`src/rtl/iq_ctl_pkg.sv`:
```
// Shared defaults for the instruction-queue controller (depth, widths, port counts).
package iq_ctl_pkg;
    localparam int IQ_DEPTH     = 16;
    localparam int IQ_AW        = $clog2(IQ_DEPTH);
    localparam int IQ_DATA_W    = 64;
    localparam int IQ_ISS_PORTS = 3;
    localparam int IQ_WB_PORTS  = 3;
    localparam int IQ_COMMIT_W  = 2;
endpackage

```
`src/rtl/iq_ctl_commit_sel.sv`:
```
// Commit selector: from head, takes the longest run of valid & finished entries,
// capped at COMMIT_W, and reports it as a bit mask plus a count.
module iq_commit_sel
    import iq_ctl_pkg::*;
#(
    parameter int DEPTH    = IQ_DEPTH,
    parameter int AW       = $clog2(DEPTH),
    parameter int COMMIT_W = IQ_COMMIT_W,
    parameter int CW       = $clog2(COMMIT_W) + 1
) (
    input  logic [AW-1:0]    head_i,
    input  logic [DEPTH-1:0] valid_i,
    input  logic [DEPTH-1:0] finished_i,
    output logic [DEPTH-1:0] commit_bit_o,
    output logic [CW-1:0]    commit_cnt_o
);
    logic          run;
    logic [AW-1:0] idx;

    always_comb begin
        commit_bit_o = '0;
        commit_cnt_o = '0;
        run          = 1'b1;
        idx          = head_i;
        // Index arithmetic wraps mod DEPTH, so a run may cross DEPTH-1 -> 0.
        for (int k = 0; k < COMMIT_W; k++) begin
            idx = head_i + AW'(k);
            if (run && valid_i[idx] && finished_i[idx]) begin
                commit_bit_o[idx] = 1'b1;
                commit_cnt_o      = commit_cnt_o + CW'(1);
            end else begin
                run = 1'b0;
            end
        end
    end
endmodule

```
`src/rtl/iq_ctl.sv`:
```
// Instruction-queue controller: circular buffer with issue/finish marks, in-order
// multi-wide commit and, when IQ_FLUSH_EN is defined, mispredict flush.
module iq_ctl
    import iq_ctl_pkg::*;
#(
    parameter int DEPTH     = IQ_DEPTH,
    parameter int AW        = $clog2(DEPTH),
    parameter int DATA_W    = IQ_DATA_W,
    parameter int ISS_PORTS = IQ_ISS_PORTS,
    parameter int WB_PORTS  = IQ_WB_PORTS,
    parameter int COMMIT_W  = IQ_COMMIT_W,
    parameter int CW        = $clog2(COMMIT_W) + 1
) (
    input  logic                    clk,
    input  logic                    nrst,
    input  logic                    in_valid,
    output logic                    in_ready,
    input  logic [DATA_W-1:0]       in_data,
    output logic [AW-1:0]           in_pos,
    input  logic [ISS_PORTS-1:0]    iss_valid,
    input  logic [ISS_PORTS*AW-1:0] iss_pos,
    input  logic [WB_PORTS-1:0]     wb_valid,
    input  logic [WB_PORTS*AW-1:0]  wb_pos,
    input  logic                    flush,
    input  logic [AW-1:0]           flush_pos,
    output logic [DEPTH*DATA_W-1:0] entry_data,
    output logic [DEPTH-1:0]        valid_o,
    output logic [DEPTH-1:0]        issued_o,
    output logic [DEPTH-1:0]        finished_o,
    output logic [DEPTH-1:0]        commit_bit,
    output logic [CW-1:0]           commit_cnt,
    output logic [AW-1:0]           head_o,
    output logic [AW-1:0]           tail_o,
    output logic [AW:0]             count_o
);
    logic [AW-1:0]     head_q, head_d, tail_q, tail_d;
    logic [AW:0]       count_q, count_d;
    logic [DEPTH-1:0]  valid_q, valid_d, issued_q, issued_d, finished_q, finished_d;
    logic [DATA_W-1:0] data_q [DEPTH];

    logic [DEPTH-1:0]  squash, ins_hit, iss_hit, wb_hit, clr, commit_valid;
    logic [AW:0]       sq_cnt;
    logic              full, do_ins;

    assign full   = (count_q == (AW+1)'(DEPTH));
    assign do_ins = in_valid & in_ready;

`ifdef IQ_FLUSH_EN
    logic [AW-1:0] rel_fp;
    assign rel_fp = flush_pos - head_q;

    // Younger than flush_pos means a larger head-relative age.
    always_comb begin
        squash = '0;
        sq_cnt = '0;
        for (int i = 0; i < DEPTH; i++) begin
            if (flush && valid_q[i] && ((AW'(i) - head_q) > rel_fp))
                squash[i] = 1'b1;
            sq_cnt = sq_cnt + (AW+1)'(squash[i]);
        end
    end

    assign in_ready = ~full & ~flush;
    assign tail_d   = flush ? (flush_pos + AW'(1)) : (tail_q + AW'(do_ins));
`else
    logic unused_flush;
    assign unused_flush = ^{flush, flush_pos};
    assign squash   = '0;
    assign sq_cnt   = '0;
    assign in_ready = ~full;
    assign tail_d   = tail_q + AW'(do_ins);
`endif

    // Squashed entries are kept out of the commit run so the two never overlap.
    assign commit_valid = valid_q & ~squash;

    iq_commit_sel #(
        .DEPTH    (DEPTH),
        .AW       (AW),
        .COMMIT_W (COMMIT_W),
        .CW       (CW)
    ) u_commit_sel (
        .head_i       (head_q),
        .valid_i      (commit_valid),
        .finished_i   (finished_q),
        .commit_bit_o (commit_bit),
        .commit_cnt_o (commit_cnt)
    );

    always_comb begin
        iss_hit = '0;
        wb_hit  = '0;
        for (int k = 0; k < ISS_PORTS; k++)
            if (iss_valid[k]) iss_hit[iss_pos[k*AW +: AW]] = 1'b1;
        for (int k = 0; k < WB_PORTS; k++)
            if (wb_valid[k]) wb_hit[wb_pos[k*AW +: AW]] = 1'b1;
    end

    genvar gi;
    generate
        for (gi = 0; gi < DEPTH; gi++) begin : g_entry
            assign ins_hit[gi]    = do_ins && (tail_q == AW'(gi));
            assign clr[gi]        = commit_bit[gi] | squash[gi];
            assign valid_d[gi]    = ins_hit[gi] | (valid_q[gi] & ~clr[gi]);
            assign issued_d[gi]   = ~ins_hit[gi] & ~clr[gi] &
                                    (issued_q[gi] | (valid_q[gi] & iss_hit[gi]));
            assign finished_d[gi] = ~ins_hit[gi] & ~clr[gi] &
                                    (finished_q[gi] | (valid_q[gi] & wb_hit[gi]));
            assign entry_data[gi*DATA_W +: DATA_W] = data_q[gi];
        end
    endgenerate

    assign head_d  = head_q + AW'(commit_cnt);
    assign count_d = count_q + (AW+1)'(do_ins) - (AW+1)'(commit_cnt) - sq_cnt;

    always_ff @(posedge clk or negedge nrst) begin
        if (!nrst) begin
            head_q     <= '0;
            tail_q     <= '0;
            count_q    <= '0;
            valid_q    <= '0;
            issued_q   <= '0;
            finished_q <= '0;
        end else begin
            head_q     <= head_d;
            tail_q     <= tail_d;
            count_q    <= count_d;
            valid_q    <= valid_d;
            issued_q   <= issued_d;
            finished_q <= finished_d;
        end
    end

    always_ff @(posedge clk or negedge nrst) begin
        if (!nrst) begin
            for (int i = 0; i < DEPTH; i++) data_q[i] <= '0;
        end else begin
            for (int i = 0; i < DEPTH; i++)
                if (ins_hit[i]) data_q[i] <= in_data;
        end
    end

    assign in_pos     = tail_q;
    assign head_o     = head_q;
    assign tail_o     = tail_q;
    assign count_o    = count_q;
    assign valid_o    = valid_q;
    assign issued_o   = issued_q;
    assign finished_o = finished_q;
endmodule
```
`config.mk`:
```
export PLATFORM = ihp-sg13g2
export DESIGN_NAME = iq_ctl
export DESIGN_NICKNAME = d
export VERILOG_FILES = /design/src/rtl/iq_ctl_pkg.sv /design/src/rtl/iq_ctl_commit_sel.sv /design/src/rtl/iq_ctl.sv
export SDC_FILE = /design/constraint.sdc
export NUM_CORES = 1
export LEC_CHECK = 0
export ABC_AREA = 0
export BUFFER_PORTS_ARGS = -buffer_cell sg13g2_buf_2
export CAP_MARGIN = 5
export CORE_UTILIZATION = 35
export CTS_BUF_LIST = sg13g2_buf_16
export DETAILED_ROUTE_END_ITERATION = 8
export PLACE_DENSITY = 0.67
export SYNTH_ARGS = -nofsm -noshare
export SYNTH_HDL_FRONTEND = slang
export SYNTH_SLANG_ARGS = --single-unit
```
`constraint.sdc`:
```
create_clock -name clk -period 4 [get_ports clk]
set_input_delay 0.4 -clock clk [delete_from_list [all_inputs] [get_ports clk]]
set_output_delay 0.4 -clock clk [all_outputs]
set_load 0.02 [all_outputs]
```
# Yosys cells after proc, flatten, opt, wreduce, memory -nomap -nowiden
# Index checks and enable logic that the tools add are counted.
# W data, S select, Z words.
dict set report op_classes {
  add_sub_neg 6
  n_lt_le_gt_ge 16
  eq_ne 16
  muxes 35
  n_bitwise 183
  reduce_logical 28
}
# op count
set op_table {}
lappend op_table {{$mux W16} 8}
lappend op_table {{$and A1 B1 Y1} 97}
lappend op_table {{$or A16 B16 Y16} 5}
lappend op_table {{$or A1 B1 Y1} 48}
lappend op_table {{$lt A4 B5 Y1 const B} 8}
lappend op_table {{$not A1 Y1} 33}
lappend op_table {{$demux W1 S4} 8}
lappend op_table {{$eq A4 B4 Y1 const B} 8}
lappend op_table {{$ge A4 B1 Y1 const B} 8}
lappend op_table {{$logic_and A1 B1 Y1} 27}
lappend op_table {{$bmux W1 S4} 4}
lappend op_table {{$eq A4 B3 Y1 const B} 4}
lappend op_table {{$mux W1} 14}
lappend op_table {{$eq A4 B2 Y1 const B} 2}
lappend op_table {{$add A5 B1 Y5} 1}
lappend op_table {{$eq A5 B5 Y1 const B} 1}
lappend op_table {{$sub A5 B2 Y5} 1}
lappend op_table {{$add A4 B1 Y4} 1}
lappend op_table {{$add A4 B1 Y4 const B} 1}
lappend op_table {{$add A4 B2 Y4} 1}
lappend op_table {{$eq A4 B1 Y1 const B} 1}
lappend op_table {{$logic_not A4 Y1} 1}
lappend op_table {{$add A2 B1 Y2 const B} 1}
lappend op_table {{$mux W2} 1}
dict set report word_totals {
  reg_bits 1085
  input_bits 102
  output_inout_bits 1108
  elab_cells 306
}

# Logic depth before layout (Yosys ltp)
# Gate-level depths: netlist of run 1.
dict set report logic_depth {
  word_depth 12
  mapped_depth 13
  ltp_nobuf 7
}

# Cells and area by module
# Synthesis of run 1 repeated with hierarchy kept, for this count alone.
dict set report hier_totals {
  hier_cells 2895
  hier_area_um2 81926.7
}
# module instances cells_per_inst area_per_inst_um2
set modules_own_cells {}
lappend modules_own_cells {iq_ctl 1 2780 80468.4}
lappend modules_own_cells {iq_commit_sel 1 115 1458.3}

# Least setup slack after synthesis of run 1
# Ideal clock, no wire load.
dict set report synth_path {
  kind {register to output}
  startpoint {reg head_q[0], in the netlist head_o[0]}
  endpoint {out commit_bit[11]}
  arrival_ns 1.359
  path_slack_ns 2.241
  stages_incl_launch_ff 11
  path_buffers 5
  cell_sequence {dfrbpq_1 -> buf_8 -> buf_16 -> buf_8 -> nand3_1 -> a21o_1 -> a221oi_1 -> a21oi_1 -> buf_8 -> buf_16 -> nor4_2}
}
dict set report synth_via {
  elab_chain_cells 7
  elab_cells_between_ends 26
}
# item line
set synth_rtl {}
lappend synth_rtl {{start, declared} iq_ctl.sv:36} ;# logic [AW-1:0] head_q, head_d, tail_q, tail_d;
lappend synth_rtl {{start signal, assigned} iq_ctl.sv:118} ;# head_q <= '0;
lappend synth_rtl {{start signal, assigned} iq_ctl.sv:125} ;# head_q <= head_d;
lappend synth_rtl {{$add A4 B1 Y4, or another cell as far along} iq_ctl_commit_sel.sv:27} ;# idx = head_i + AW'(k);
lappend synth_rtl {{$lt A4 B5 Y1 (implied by the code), or another cell as far along} iq_ctl_commit_sel.sv:29} ;# commit_bit_o[idx] = 1'b1;
lappend synth_rtl {{$logic_and A1 B1 Y1 (implied by the code), or another cell as far along} iq_ctl_commit_sel.sv:29}
lappend synth_rtl {{$mux W1 (implied by the code), or another cell as far along} iq_ctl_commit_sel.sv:29}
lappend synth_rtl {{$demux W1 S4, or another cell as far along} iq_ctl_commit_sel.sv:29}
lappend synth_rtl {{$or A16 B16 Y16 (no source line) or $logic_and A1 B1 Y1 (tied branches)} -}
lappend synth_rtl {{$mux W16 (*)} iq_ctl_commit_sel.sv:28} ;# if (run && valid_i[idx] && finished_i[idx]) begin
lappend synth_rtl {{end, declared} iq_ctl.sv:30} ;# output logic [DEPTH-1:0] commit_bit,
# Every way passes the cells marked *; elsewhere a longest branch is shown, timed or not. The select of a mux whose other input is x is not followed.

# Final worst setup path of run 1
dict set report layout_path {
  startpoint {reg head_q[0], in the netlist head_o[0]}
  endpoint {out commit_bit[3]}
}
# Same word-level chain as after synthesis.

==> results of run 1 <==
## logic make-up (layout without fill, tap and decap cells)
kind of cell	after synthesis	after routing	share of synthesized area [%]
DFF	1085	1085	66.27
xor gates and xnor gates	11	11	0.1991
and+or+nand+nor	296	296	3.387
AOI/OAI and AO/OA	111	111	1.433
buffers and inverters	366	1961	5.029
muxes	1038	1038	23.68
other	0	2	0
## worst paths after layout
path	to	startpoint	cells past startpoint
hold / removal	entry_data[726]$_DFFE_PN0P_	in_data[22]	2
min in group asynchronous	entry_data[164]$_DFFE_PN0P_	nrst	2
max in group asynchronous	entry_data[565]$_DFFE_PN0P_	nrst	6
setup reg to reg	count_o[3]$_DFF_PN0_	head_o[1]$_DFF_PN0_	11
hold reg to reg	issued_o[13]$_DFF_PN0_	issued_o[13]$_DFF_PN0_	2
setup / recovery	commit_bit[3]	head_o[0]$_DFF_PN0_	10
## sequential cells by signal, summed over array words and instances (netlist names)
signal      count
head_o          4
entry_data   1024
valid_o        16
finished_o     16
count_o         5
in_pos          4
issued_o       16
## synthesized netlist by cell type (all sizes together)
master	count	area, µm²
mux2	1030	18690
o21ai	27	244.9
nor4	11	217.7
xnor2	11	159.7
nand3	36	326.6
nor3	43	397.4
or2	9	81.65
nor2	58	428.2
nor2b	21	194.1
a22oi	28	303.8
nand4	16	174.2
nand3b	3	38.10
or3	1	12.70
nand2	58	428.2
buf	331	3834
mux4	8	304.8
nand2b	4	36.29
a21oi	47	475.4
and4	1	14.52
inv	35	199.6
dfrbpq	1085	53150
or4	1	14.52
and3	12	152.4
a221oi	5	72.58
a21o	4	52.62
and2	22	199.6
## placed cells by master, fill, tap and decap left out, types with 3 or more instances in the layout
master	count
sg13g2_a21o_1	3
sg13g2_a21oi_1	38
sg13g2_a21oi_2	9
sg13g2_a221oi_1	5
sg13g2_a22oi_1	28
sg13g2_and2_1	22
sg13g2_and3_1	12
sg13g2_buf_1	476
sg13g2_buf_16	193
sg13g2_buf_2	1239
sg13g2_buf_4	7
sg13g2_buf_8	3
sg13g2_dfrbpq_1	1085
sg13g2_dlygate4sd3_1	6
sg13g2_inv_1	33
sg13g2_inv_2	3
sg13g2_mux2_1	1030
sg13g2_mux4_1	8
sg13g2_nand2_1	56
sg13g2_nand2b_1	4
sg13g2_nand3_1	36
sg13g2_nand3b_1	3
sg13g2_nand4_1	16
sg13g2_nor2_1	56
sg13g2_nor2b_1	20
sg13g2_nor3_1	42
sg13g2_nor4_2	9
sg13g2_o21ai_1	27
sg13g2_or2_1	9
sg13g2_xnor2_1	11
## where the power goes
group / switching [mW] / internal, mW
Combinational: 7.44 / 5.81
Clock: 3.47 / 7.02
Sequential: 2.28 / 21.7
Total: 13.2 / 34.5
## per-layer routing
metal	part of all wire [%]	GRT usage (%)	up-vias
Metal1	-	-	14180
Metal2	50	25.39	14520
Metal3	49	19.71	533
Metal4	1.7	0.1642	2
Metal5	0.0055	0	-
## metrics by stage
stage	util, %	hold slack, ns	std cells	area [µm²]
floorplan	-	0.3253	2907	80210
global placement	40.07	0.2805	4301	91240
detailed placement	40.07	0.2820	4301	91240
CTS	43.96	0.002827	4502	100100
global route	43.96	0.05336	4502	100100
finish	43.97	0.1827	4504	100100
## critical path, cell delays in order (launching register included)
cell             delay (ns)
sg13g2_dfrbpq_1        0.31
sg13g2_buf_1           0.22
sg13g2_buf_1           0.27
sg13g2_mux4_1          0.31
sg13g2_nand3_1         0.06
sg13g2_nand4_1         0.21
sg13g2_or2_1           0.22
sg13g2_a21oi_1         0.22
sg13g2_buf_1           0.24
sg13g2_nor4_2          0.14
sg13g2_buf_2           0.15
## cell type report
cell class	instances	area share [%]
flip-flops and latches	1085	53.09
multi-input cells	1456	22.99
repair buffers	1731	14.95
clock buffers	193	8.744
inverters	35	0.1994
clock inverters	2	0.01269
diodes	2	0.01087
==> summary.txt, run 1 <==
Run status
  – Run status: complete, but fails checks
  – Violations in the final reports: max-fanout violations

Placement
  – I/O Buffers: roughly 1200
  – Post-Place Worst Slack: ~1.2 ns
  – HPWL after detailed placement: ~190000 µm
  – Global placement routability congestion: slightly above 0.6

Timing
  – Setup repair after global routing missed its margin: no
  – Clk_skew: between 0.015 and 0.02 ns
  – Final period demand of the worst path: roughly 3.2 ns
  – Period utilisation layout: about four fifths
  – Final Hold Vio Count: 0
  – Setup violation total in the final timing report: 0
  – Peak clock frequency supported by timing: approximately 0.32 GHz
  – Total negative setup slack: 0 ns
  – Max-slew headroom: a little over three fifths
  – Final setup margin: ~0.84 ns
  – Slew Viols, Final: 0
  – Pins over their fanout limit: 1
  – Slew @ Worst Pin: 0.9401 ns

Clock network
  – Clock latency at the later pin of the worst-skew pair: 0.42 ns
  – Clock tree from TritonCTS: done
  – # resized after CTS: 0
  – Hold-fix buffers, CTS: 6
  – Library cell used as clock root buffer: sg13g2_buf_16
  – Number of sinks driven by the clock tree: between 1000 and 1500
  – Maximum level of the CTS H-tree: 5
  – Number of setup buffers added after CTS: 0
  – Clock edge transition at the registers on the reported setup and hold paths: 0.03 ns
  – Clock buffer count from CTS: roughly 190
  – Maximum root-to-sink buffer count: 4

Finish
  – Filler cells: between 10000 and 15000
  – Share of layout cells above drive strength 1: between 30% and 40%
  – Post-layout nets: between 4000 and 5000
  – Layout Area Growth over Synthesis: 24.82%
  – Flip-flop and latch area: around 0.053 mm²
  – Multi-input gate area in the final layout: between 0.02 and 0.025 mm²

Detailed routing
  – DRC marker count from the first detailed-route iteration: approximately 1800
  – Vias post-DR: a little under 30000
  – WL per Instance: around 53 µm
  – Routed wire length: approximately 240000 µm
  – Count of nets left with antenna violations after detail routing: 0
  – Metal2 routed wirelength after detailed routing: about 120000 µm
  – Total DRC errors in the routed layout: 0
  – Ratio of routed vias to standard cells: around 6.5
  – First-pass iteration count of the detailed router: 5
  – Sum of Metal4 wire segment lengths after detailed routing: 4123 µm
  – Total Metal3 wirelength after detailed routing: 115800 µm

Critical path
  – Category of the worst setup path launch point: register
  – Setup Crit Path Kind: register to primary output
  – Worst EP required: between 3 and 4 ns
  – Flop-to-flop setup slack: 1.29 ns
  – Largest fanout of any net on the critical path: 8
  – Arrival time at the worst endpoint: about 2.8 ns
  – Category of the worst setup path capture point: primary output

GRT
  – Maximum number of pins on one net before global-route repair: 17
  – Global-route usage over all layers: 11.21%
  – Number of global-route vias before repair: around 32000
  – Wire length of the first global-routing pass: ~320000 µm
  – Total congestion overflow after global routing: 0
  – Number of antenna violations at the first check in global routing: 2

Synthesis
  – Cells after synthesis: between 2000 and 3000
  – Nets in the synthesized netlist: around 3000
  – Flip-flop and latch count after synthesis: approximately 1100
  – Post-synth design cell area: 0.08021 mm²
  – Register area share after synthesis: approximately 66%
  – Yosys Warn Count: 1
  – Mean instance size in the synthesized netlist: roughly 28 µm²
  – Count of distinct cell types in the synthesized netlist: 39

Floorplanning
  – Floorplan die height: 513.7 µm
  – Total Die Area: 0.2639 mm²
  – Initial core utilization: 35.22%
  – I/O pin cnt: around 1200
  – Standard-cell row count: roughly 130
  – Well-tap cell count: 0
  – Horizontal die dimension: around 510 µm
  – Area inside the core boundary: around 0.23 mm²

Power and ir drop
  – Power per Cell Area: roughly 480 mW/mm²
  – Leakage power figure: roughly 8900 nW
  – Maximum resistive drop on vdd: 0.01144 V
  – Tot Pwr: roughly 48 mW

Run
  – Max-cap violations: 0

Hold path
  – Classification of the worst-slack hold path: input port to register
Note: power is estimated with default switching activity, not from simulation.
==> run 2, diff against run 1 <==
--- a/config.mk
+++ b/config.mk
@@ -5,13 +5,13 @@
 export SDC_FILE = /design/constraint.sdc
 export NUM_CORES = 1
 export LEC_CHECK = 0
-export ABC_AREA = 0
+export ABC_AREA = 1
 export BUFFER_PORTS_ARGS = -buffer_cell sg13g2_buf_2
 export CAP_MARGIN = 5
 export CORE_UTILIZATION = 35
 export CTS_BUF_LIST = sg13g2_buf_16
 export DETAILED_ROUTE_END_ITERATION = 8
-export PLACE_DENSITY = 0.67
+export PLACE_DENSITY = 0.7
 export SYNTH_ARGS = -nofsm -noshare
 export SYNTH_HDL_FRONTEND = slang
 export SYNTH_SLANG_ARGS = --single-unit
==> constraint.sdc (replaced) <==
create_clock -name clk -period 2.9 [get_ports clk]
set_input_delay 0.29 -clock clk [delete_from_list [all_inputs] [get_ports clk]]
set_output_delay 0.29 -clock clk [all_outputs]
set_load 0.02 [all_outputs]
==> run 2 against run 1 <==
  * The flow still finishes with violations (max-fanout violations)
  * Sequential share of layout area fell by 0.38 points
  * Synthesized area fell by 2.5%
  * Clock skew rose by 0.0026 ns
  * Critical path type unchanged
  * Largest power group unchanged
==> summary.txt, run 2 <==
Run status
  – Run status: complete, but fails checks
  – Violations in the final reports: max-fanout violations

Floorplanning
  – Total Die Area: 0.2577 mm² (-2.3%)
  – Floorplan die height: 507.6 µm (-1.2%)
  – Initial core utilization: 35.32% (+0.092 points)
  – Area inside the core boundary: 0.2214 mm² (-2.8%)
  – Well-tap cell count: 0 (unchanged)
  – Horizontal die dimension: 507.6 µm (-1.2%)
  – Standard-cell row count: 124 (-1.6%)
  – I/O pin cnt: 1210 (unchanged)

Synthesis
  – Cells taking the most area after synthesis: sg13g2_dfrbpq_1 (68%), sg13g2_o21ai_1 (10%), sg13g2_nand2_1 (8.6%)
  – Synth top area share: 67.98% (+1.7 points)
  – Flip-flop and latch count after synthesis: 1085 (unchanged)
  – Mean instance size in the synthesized netlist: 18.88 µm² (-32%)
  – Post-synth design cell area: 0.07818 mm² (-2.5%)
  – Register area share after synthesis: 67.98% (+1.7 points)
  – Top post-synthesis cells by count: sg13g2_dfrbpq_1 (1085), sg13g2_nand2_1 (927), sg13g2_o21ai_1 (867)
  – Count of distinct cell types in the synthesized netlist: 30 (-23%)
  – Most used standard cell by instance count after synthesis: sg13g2_dfrbpq_1
  – Cells after synthesis: 4142 (+42%)
  – Nets in the synthesized netlist: 4244 (+41%)
  – Yosys Warn Count: 1 (unchanged)
  – Primary FF master, synth: sg13g2_dfrbpq_1
  – Cell type with the highest aggregate area in the netlist: sg13g2_dfrbpq_1

Critical path
  – Arrival time at the worst endpoint: 2.35 ns (-0.41 ns)
  – Largest fanout of any net on the critical path: 8 (unchanged)
  – Category of the worst setup path capture point: primary output
  – Category of the worst setup path launch point: register
  – Length in cells of the worst reg-to-reg path: 11 (unchanged)
  – Setup Crit Path Kind: register to primary output
  – Worst EP required: 2.61 ns (-0.99 ns)

Clock network
  – Number of sinks driven by the clock tree: 1085 (unchanged)
  – Clock latency at the later pin of the worst-skew pair: 0.42 ns (about the same)
  – Clock tree from TritonCTS: done
  – Maximum root-to-sink buffer count: 4 (unchanged)
  – Clock edge transition at the registers on the reported setup and hold paths: 0.03 ns (about the same)
  – Clock buffer count from CTS: 185 (unchanged)
  – Maximum level of the CTS H-tree: 5 (unchanged)
  – Library cell used as clock root buffer: sg13g2_buf_16

Timing
  – Slew Viols, Final: 0 (unchanged)
  – Final Hold Vio Count: 0 (unchanged)
  – Pins over their fanout limit: 3 (+2)
  – Final period demand of the worst path: ~2.6 ns
  – Setup violation total in the final timing report: 0 (unchanged)
  – Slew @ Worst Pin: 0.6896 ns (-0.2505 ns)
  – Peak clock frequency supported by timing: about 0.38 GHz
  – Clk_skew: 0.01943 ns (+0.002642 ns)
  – Final setup margin: 0.2569 ns (-0.5853 ns)
  – Max-slew headroom: 72.50% (+10 points)
  – Setup repair after global routing missed its margin: no
  – Period utilisation layout: around nine tenths
  – Total negative setup slack: 0 ns (unchanged)

Detailed routing
  – Ratio of routed vias to standard cells: 6.554 (+0.97%)
  – First-pass iteration count of the detailed router: 7 (+2)
  – WL per Instance: 43.34 µm (-18%)
  – DRC marker count from the first detailed-route iteration: 3089 (+76%)
  – Routed wire length: 257500 µm (+8.3%)
  – Vias post-DR: 38940 (+33%)
  – Sum of Metal4 wire segment lengths after detailed routing: 12790 µm (+210%)
  – Total Metal3 wirelength after detailed routing: 113000 µm (-2.4%)
  – Total DRC errors in the routed layout: 0 (unchanged)
  – Metal2 routed wirelength after detailed routing: 131000 µm (+11%)
  – Count of nets left with antenna violations after detail routing: 0 (unchanged)

Finish
  – Filler cells: 12680 (+0.65%)
  – Layout Utilization: 45.55% (+1.6 points)
  – Share of layout cells above drive strength 1: 25.53% (-7.1 points)
  – Layout Area Growth over Synthesis: 28.98%
  – Post-layout nets: 6025 (+31%)
  – Commonest non-fill, non-tap cells in the layout: sg13g2_buf_2 (1245), sg13g2_dfrbpq_1 (1083), sg13g2_nand2_1 (927), sg13g2_o21ai_1 (867), sg13g2_buf_1 (663)
  – Most frequent standard cell in the layout excluding fill and tap cells: sg13g2_buf_2
  – Number of flip-flops under the largest register name: 1024 (unchanged)
  – Design Area, Final: 0.1008 mm² (+0.73%)

GRT
  – Total congestion overflow after global routing: 0 (unchanged)
  – Global-route usage over all layers: 12.31% (+1.1 points)
  – Maximum number of pins on one net before global-route repair: 17 (unchanged)
  – Number of antenna violations at the first check in global routing: 2 (unchanged)
  – Number of global-route vias before repair: 37360 (+18%)
  – Wire length of the first global-routing pass: 348100 µm (+9.1%)

Power and ir drop
  – Internal power consumption: 46.02 mW (+33%)
  – Power per Cell Area: 654.7 mW/mm² (+37%)
  – Portion of total power attributed to combinational logic: 27.4% (-0.4 points)
  – Sw frac: 30.28% (+2.6 points)
  – Power dissipated by switching net loads: 19.99 mW (+52%)
  – Maximum resistive drop on vdd: 0.02686 V (+130%)
  – Flop pwr share: 50.7% (+0.5 points)
  – Relative contribution of the clock network to total power: 21.9% (about the same)
  – Leakage power figure: 8302 nW (-6.3%)

Placement
  – Post-Place Worst Slack: 0.3811 ns (-0.8216 ns)
  – I/O Buffers: 1204 (unchanged)
  – DP Area: 0.09176 mm² (+0.57%)
  – Global placement routability congestion: 0.6310 (+1.3%)
  – HPWL after detailed placement: 209000 µm (+9.5%)

Run
  – Max-cap violations: 0 (unchanged)

Hold path
  – Classification of the worst-slack hold path: input port to register
  – Hold-critical path depth: 3 (+1)
## run 2: changes by cell type after synthesis, moves of 26 or more
cell,before,now
sg13g2_mux2_1,1030,0
sg13g2_nand2_1,56,927
sg13g2_o21ai_1,27,867
sg13g2_nor2_1,56,256
sg13g2_a21oi_1,38,228
sg13g2_nand3_1,36,156
sg13g2_inv_1,32,139
sg13g2_buf_1,180,240
sg13g2_buf_2,42,92
sg13g2_buf_8,52,6
sg13g2_buf_4,54,11
sg13g2_a22oi_1,28,2
## run 2: what timing repair did
item / 4_1_cts / 5_1_grt
resized for setup: 0 / 2
hold endpoints to repair: 16 / 0
endpoints found under the setup margin: 0 / 8
setup buffers: 0 / 9
hold buffers: 11 / 0
## run 2: layout make-up
| class | count | area [µm²] | share of cell area (%) |
|---|---|---|---|
| antenna | 11 | 59.88 | 0.05937 |
| clock buffer | 193 | 8754 | 8.681 |
| clock inverter | 1 | 10.89 | 0.01080 |
| inverter | 147 | 832.8 | 0.8258 |
| multi-input combinational | 2559 | 21230 | 21.05 |
| sequential | 1085 | 53160 | 52.71 |
| timing repair buffer | 1945 | 16800 | 16.66 |
## run 2: per-layer routing
layer	vias up	global-route usage (%)	share of wire (%)
Metal1	18110	-	-
Metal2	19280	30.20	51
Metal3	1500	19.41	44
Metal4	42	0.5304	5.0
Metal5	-	0.06311	0.29
## run 2: path summary, 6_finish.rpt
| kind | start | slack [ns] | end |
|---|---|---|---|
| setup / recovery | head_o[2]$_DFF_PN0_ | 0.26 | commit_bit[7] |
| hold / removal | in_data[27] | 0.1 | entry_data[347]$_DFFE_PN0P_ |
| setup reg to reg | count_o[1]$_DFF_PN0_ | 0.48 | entry_data[70]$_DFFE_PN0P_ |
| hold reg to reg | entry_data[524]$_DFFE_PN0P_ | 0.28 | entry_data[524]$_DFFE_PN0P_ |
| max in group asynchronous | nrst | 1.69 | entry_data[593]$_DFFE_PN0P_ |
| min in group asynchronous | nrst | 0.36 | entry_data[703]$_DFFE_PN0P_ |
## run 2: through the flow
step	cells	power, mW	hold WS [ns]
6_report	5941	66.03	0.09863
3_3_place_gp	5713	50.83	0.2762
5_1_grt	5930	68.19	0.0004111
4_1_cts	5921	65.78	0.001313
2_1_floorplan	4142	41.45	0.3268
3_5_place_dp	5716	51.30	0.2797
## run 2: logic make-up after synthesis
logic type	after synthesis	synth area share, %
flip-flops	1085	67.98
XOR/XNOR	10	0.1857
AO/OA/AOI/OAI	1102	12.82
buffers and inverters	498	4.862
AND/OR/NAND/NOR	1447	14.14
## run 2: worst max-delay path, cell delays in order, from the launching register on
cell and delay, ns:
sg13g2_dfrbpq_1 0.31, sg13g2_nand3_1 0.27, sg13g2_nand2_2 0.11, sg13g2_nand3_1 0.18, sg13g2_nor2_2 0.07, sg13g2_nor2_1 0.05
sg13g2_nand2_1 0.06, sg13g2_nand2_2 0.14, sg13g2_a21oi_2 0.13, sg13g2_nand2_2 0.08, sg13g2_nor2_1 0.16, sg13g2_inv_1 0.08
sg13g2_nor2_1 0.14, sg13g2_buf_2 0.15
## run 2: power by group through the flow
stage	clock (mW)	sequential (mW)	combinational [mW]
after floorplan	0	36.1	5.36
after global placement	0	33.4	17.5
after detailed placement	0	33.4	17.9
after CTS	14.4	33.4	18.0
after global routing	15.0	33.9	19.3
final	14.5	33.5	18.1
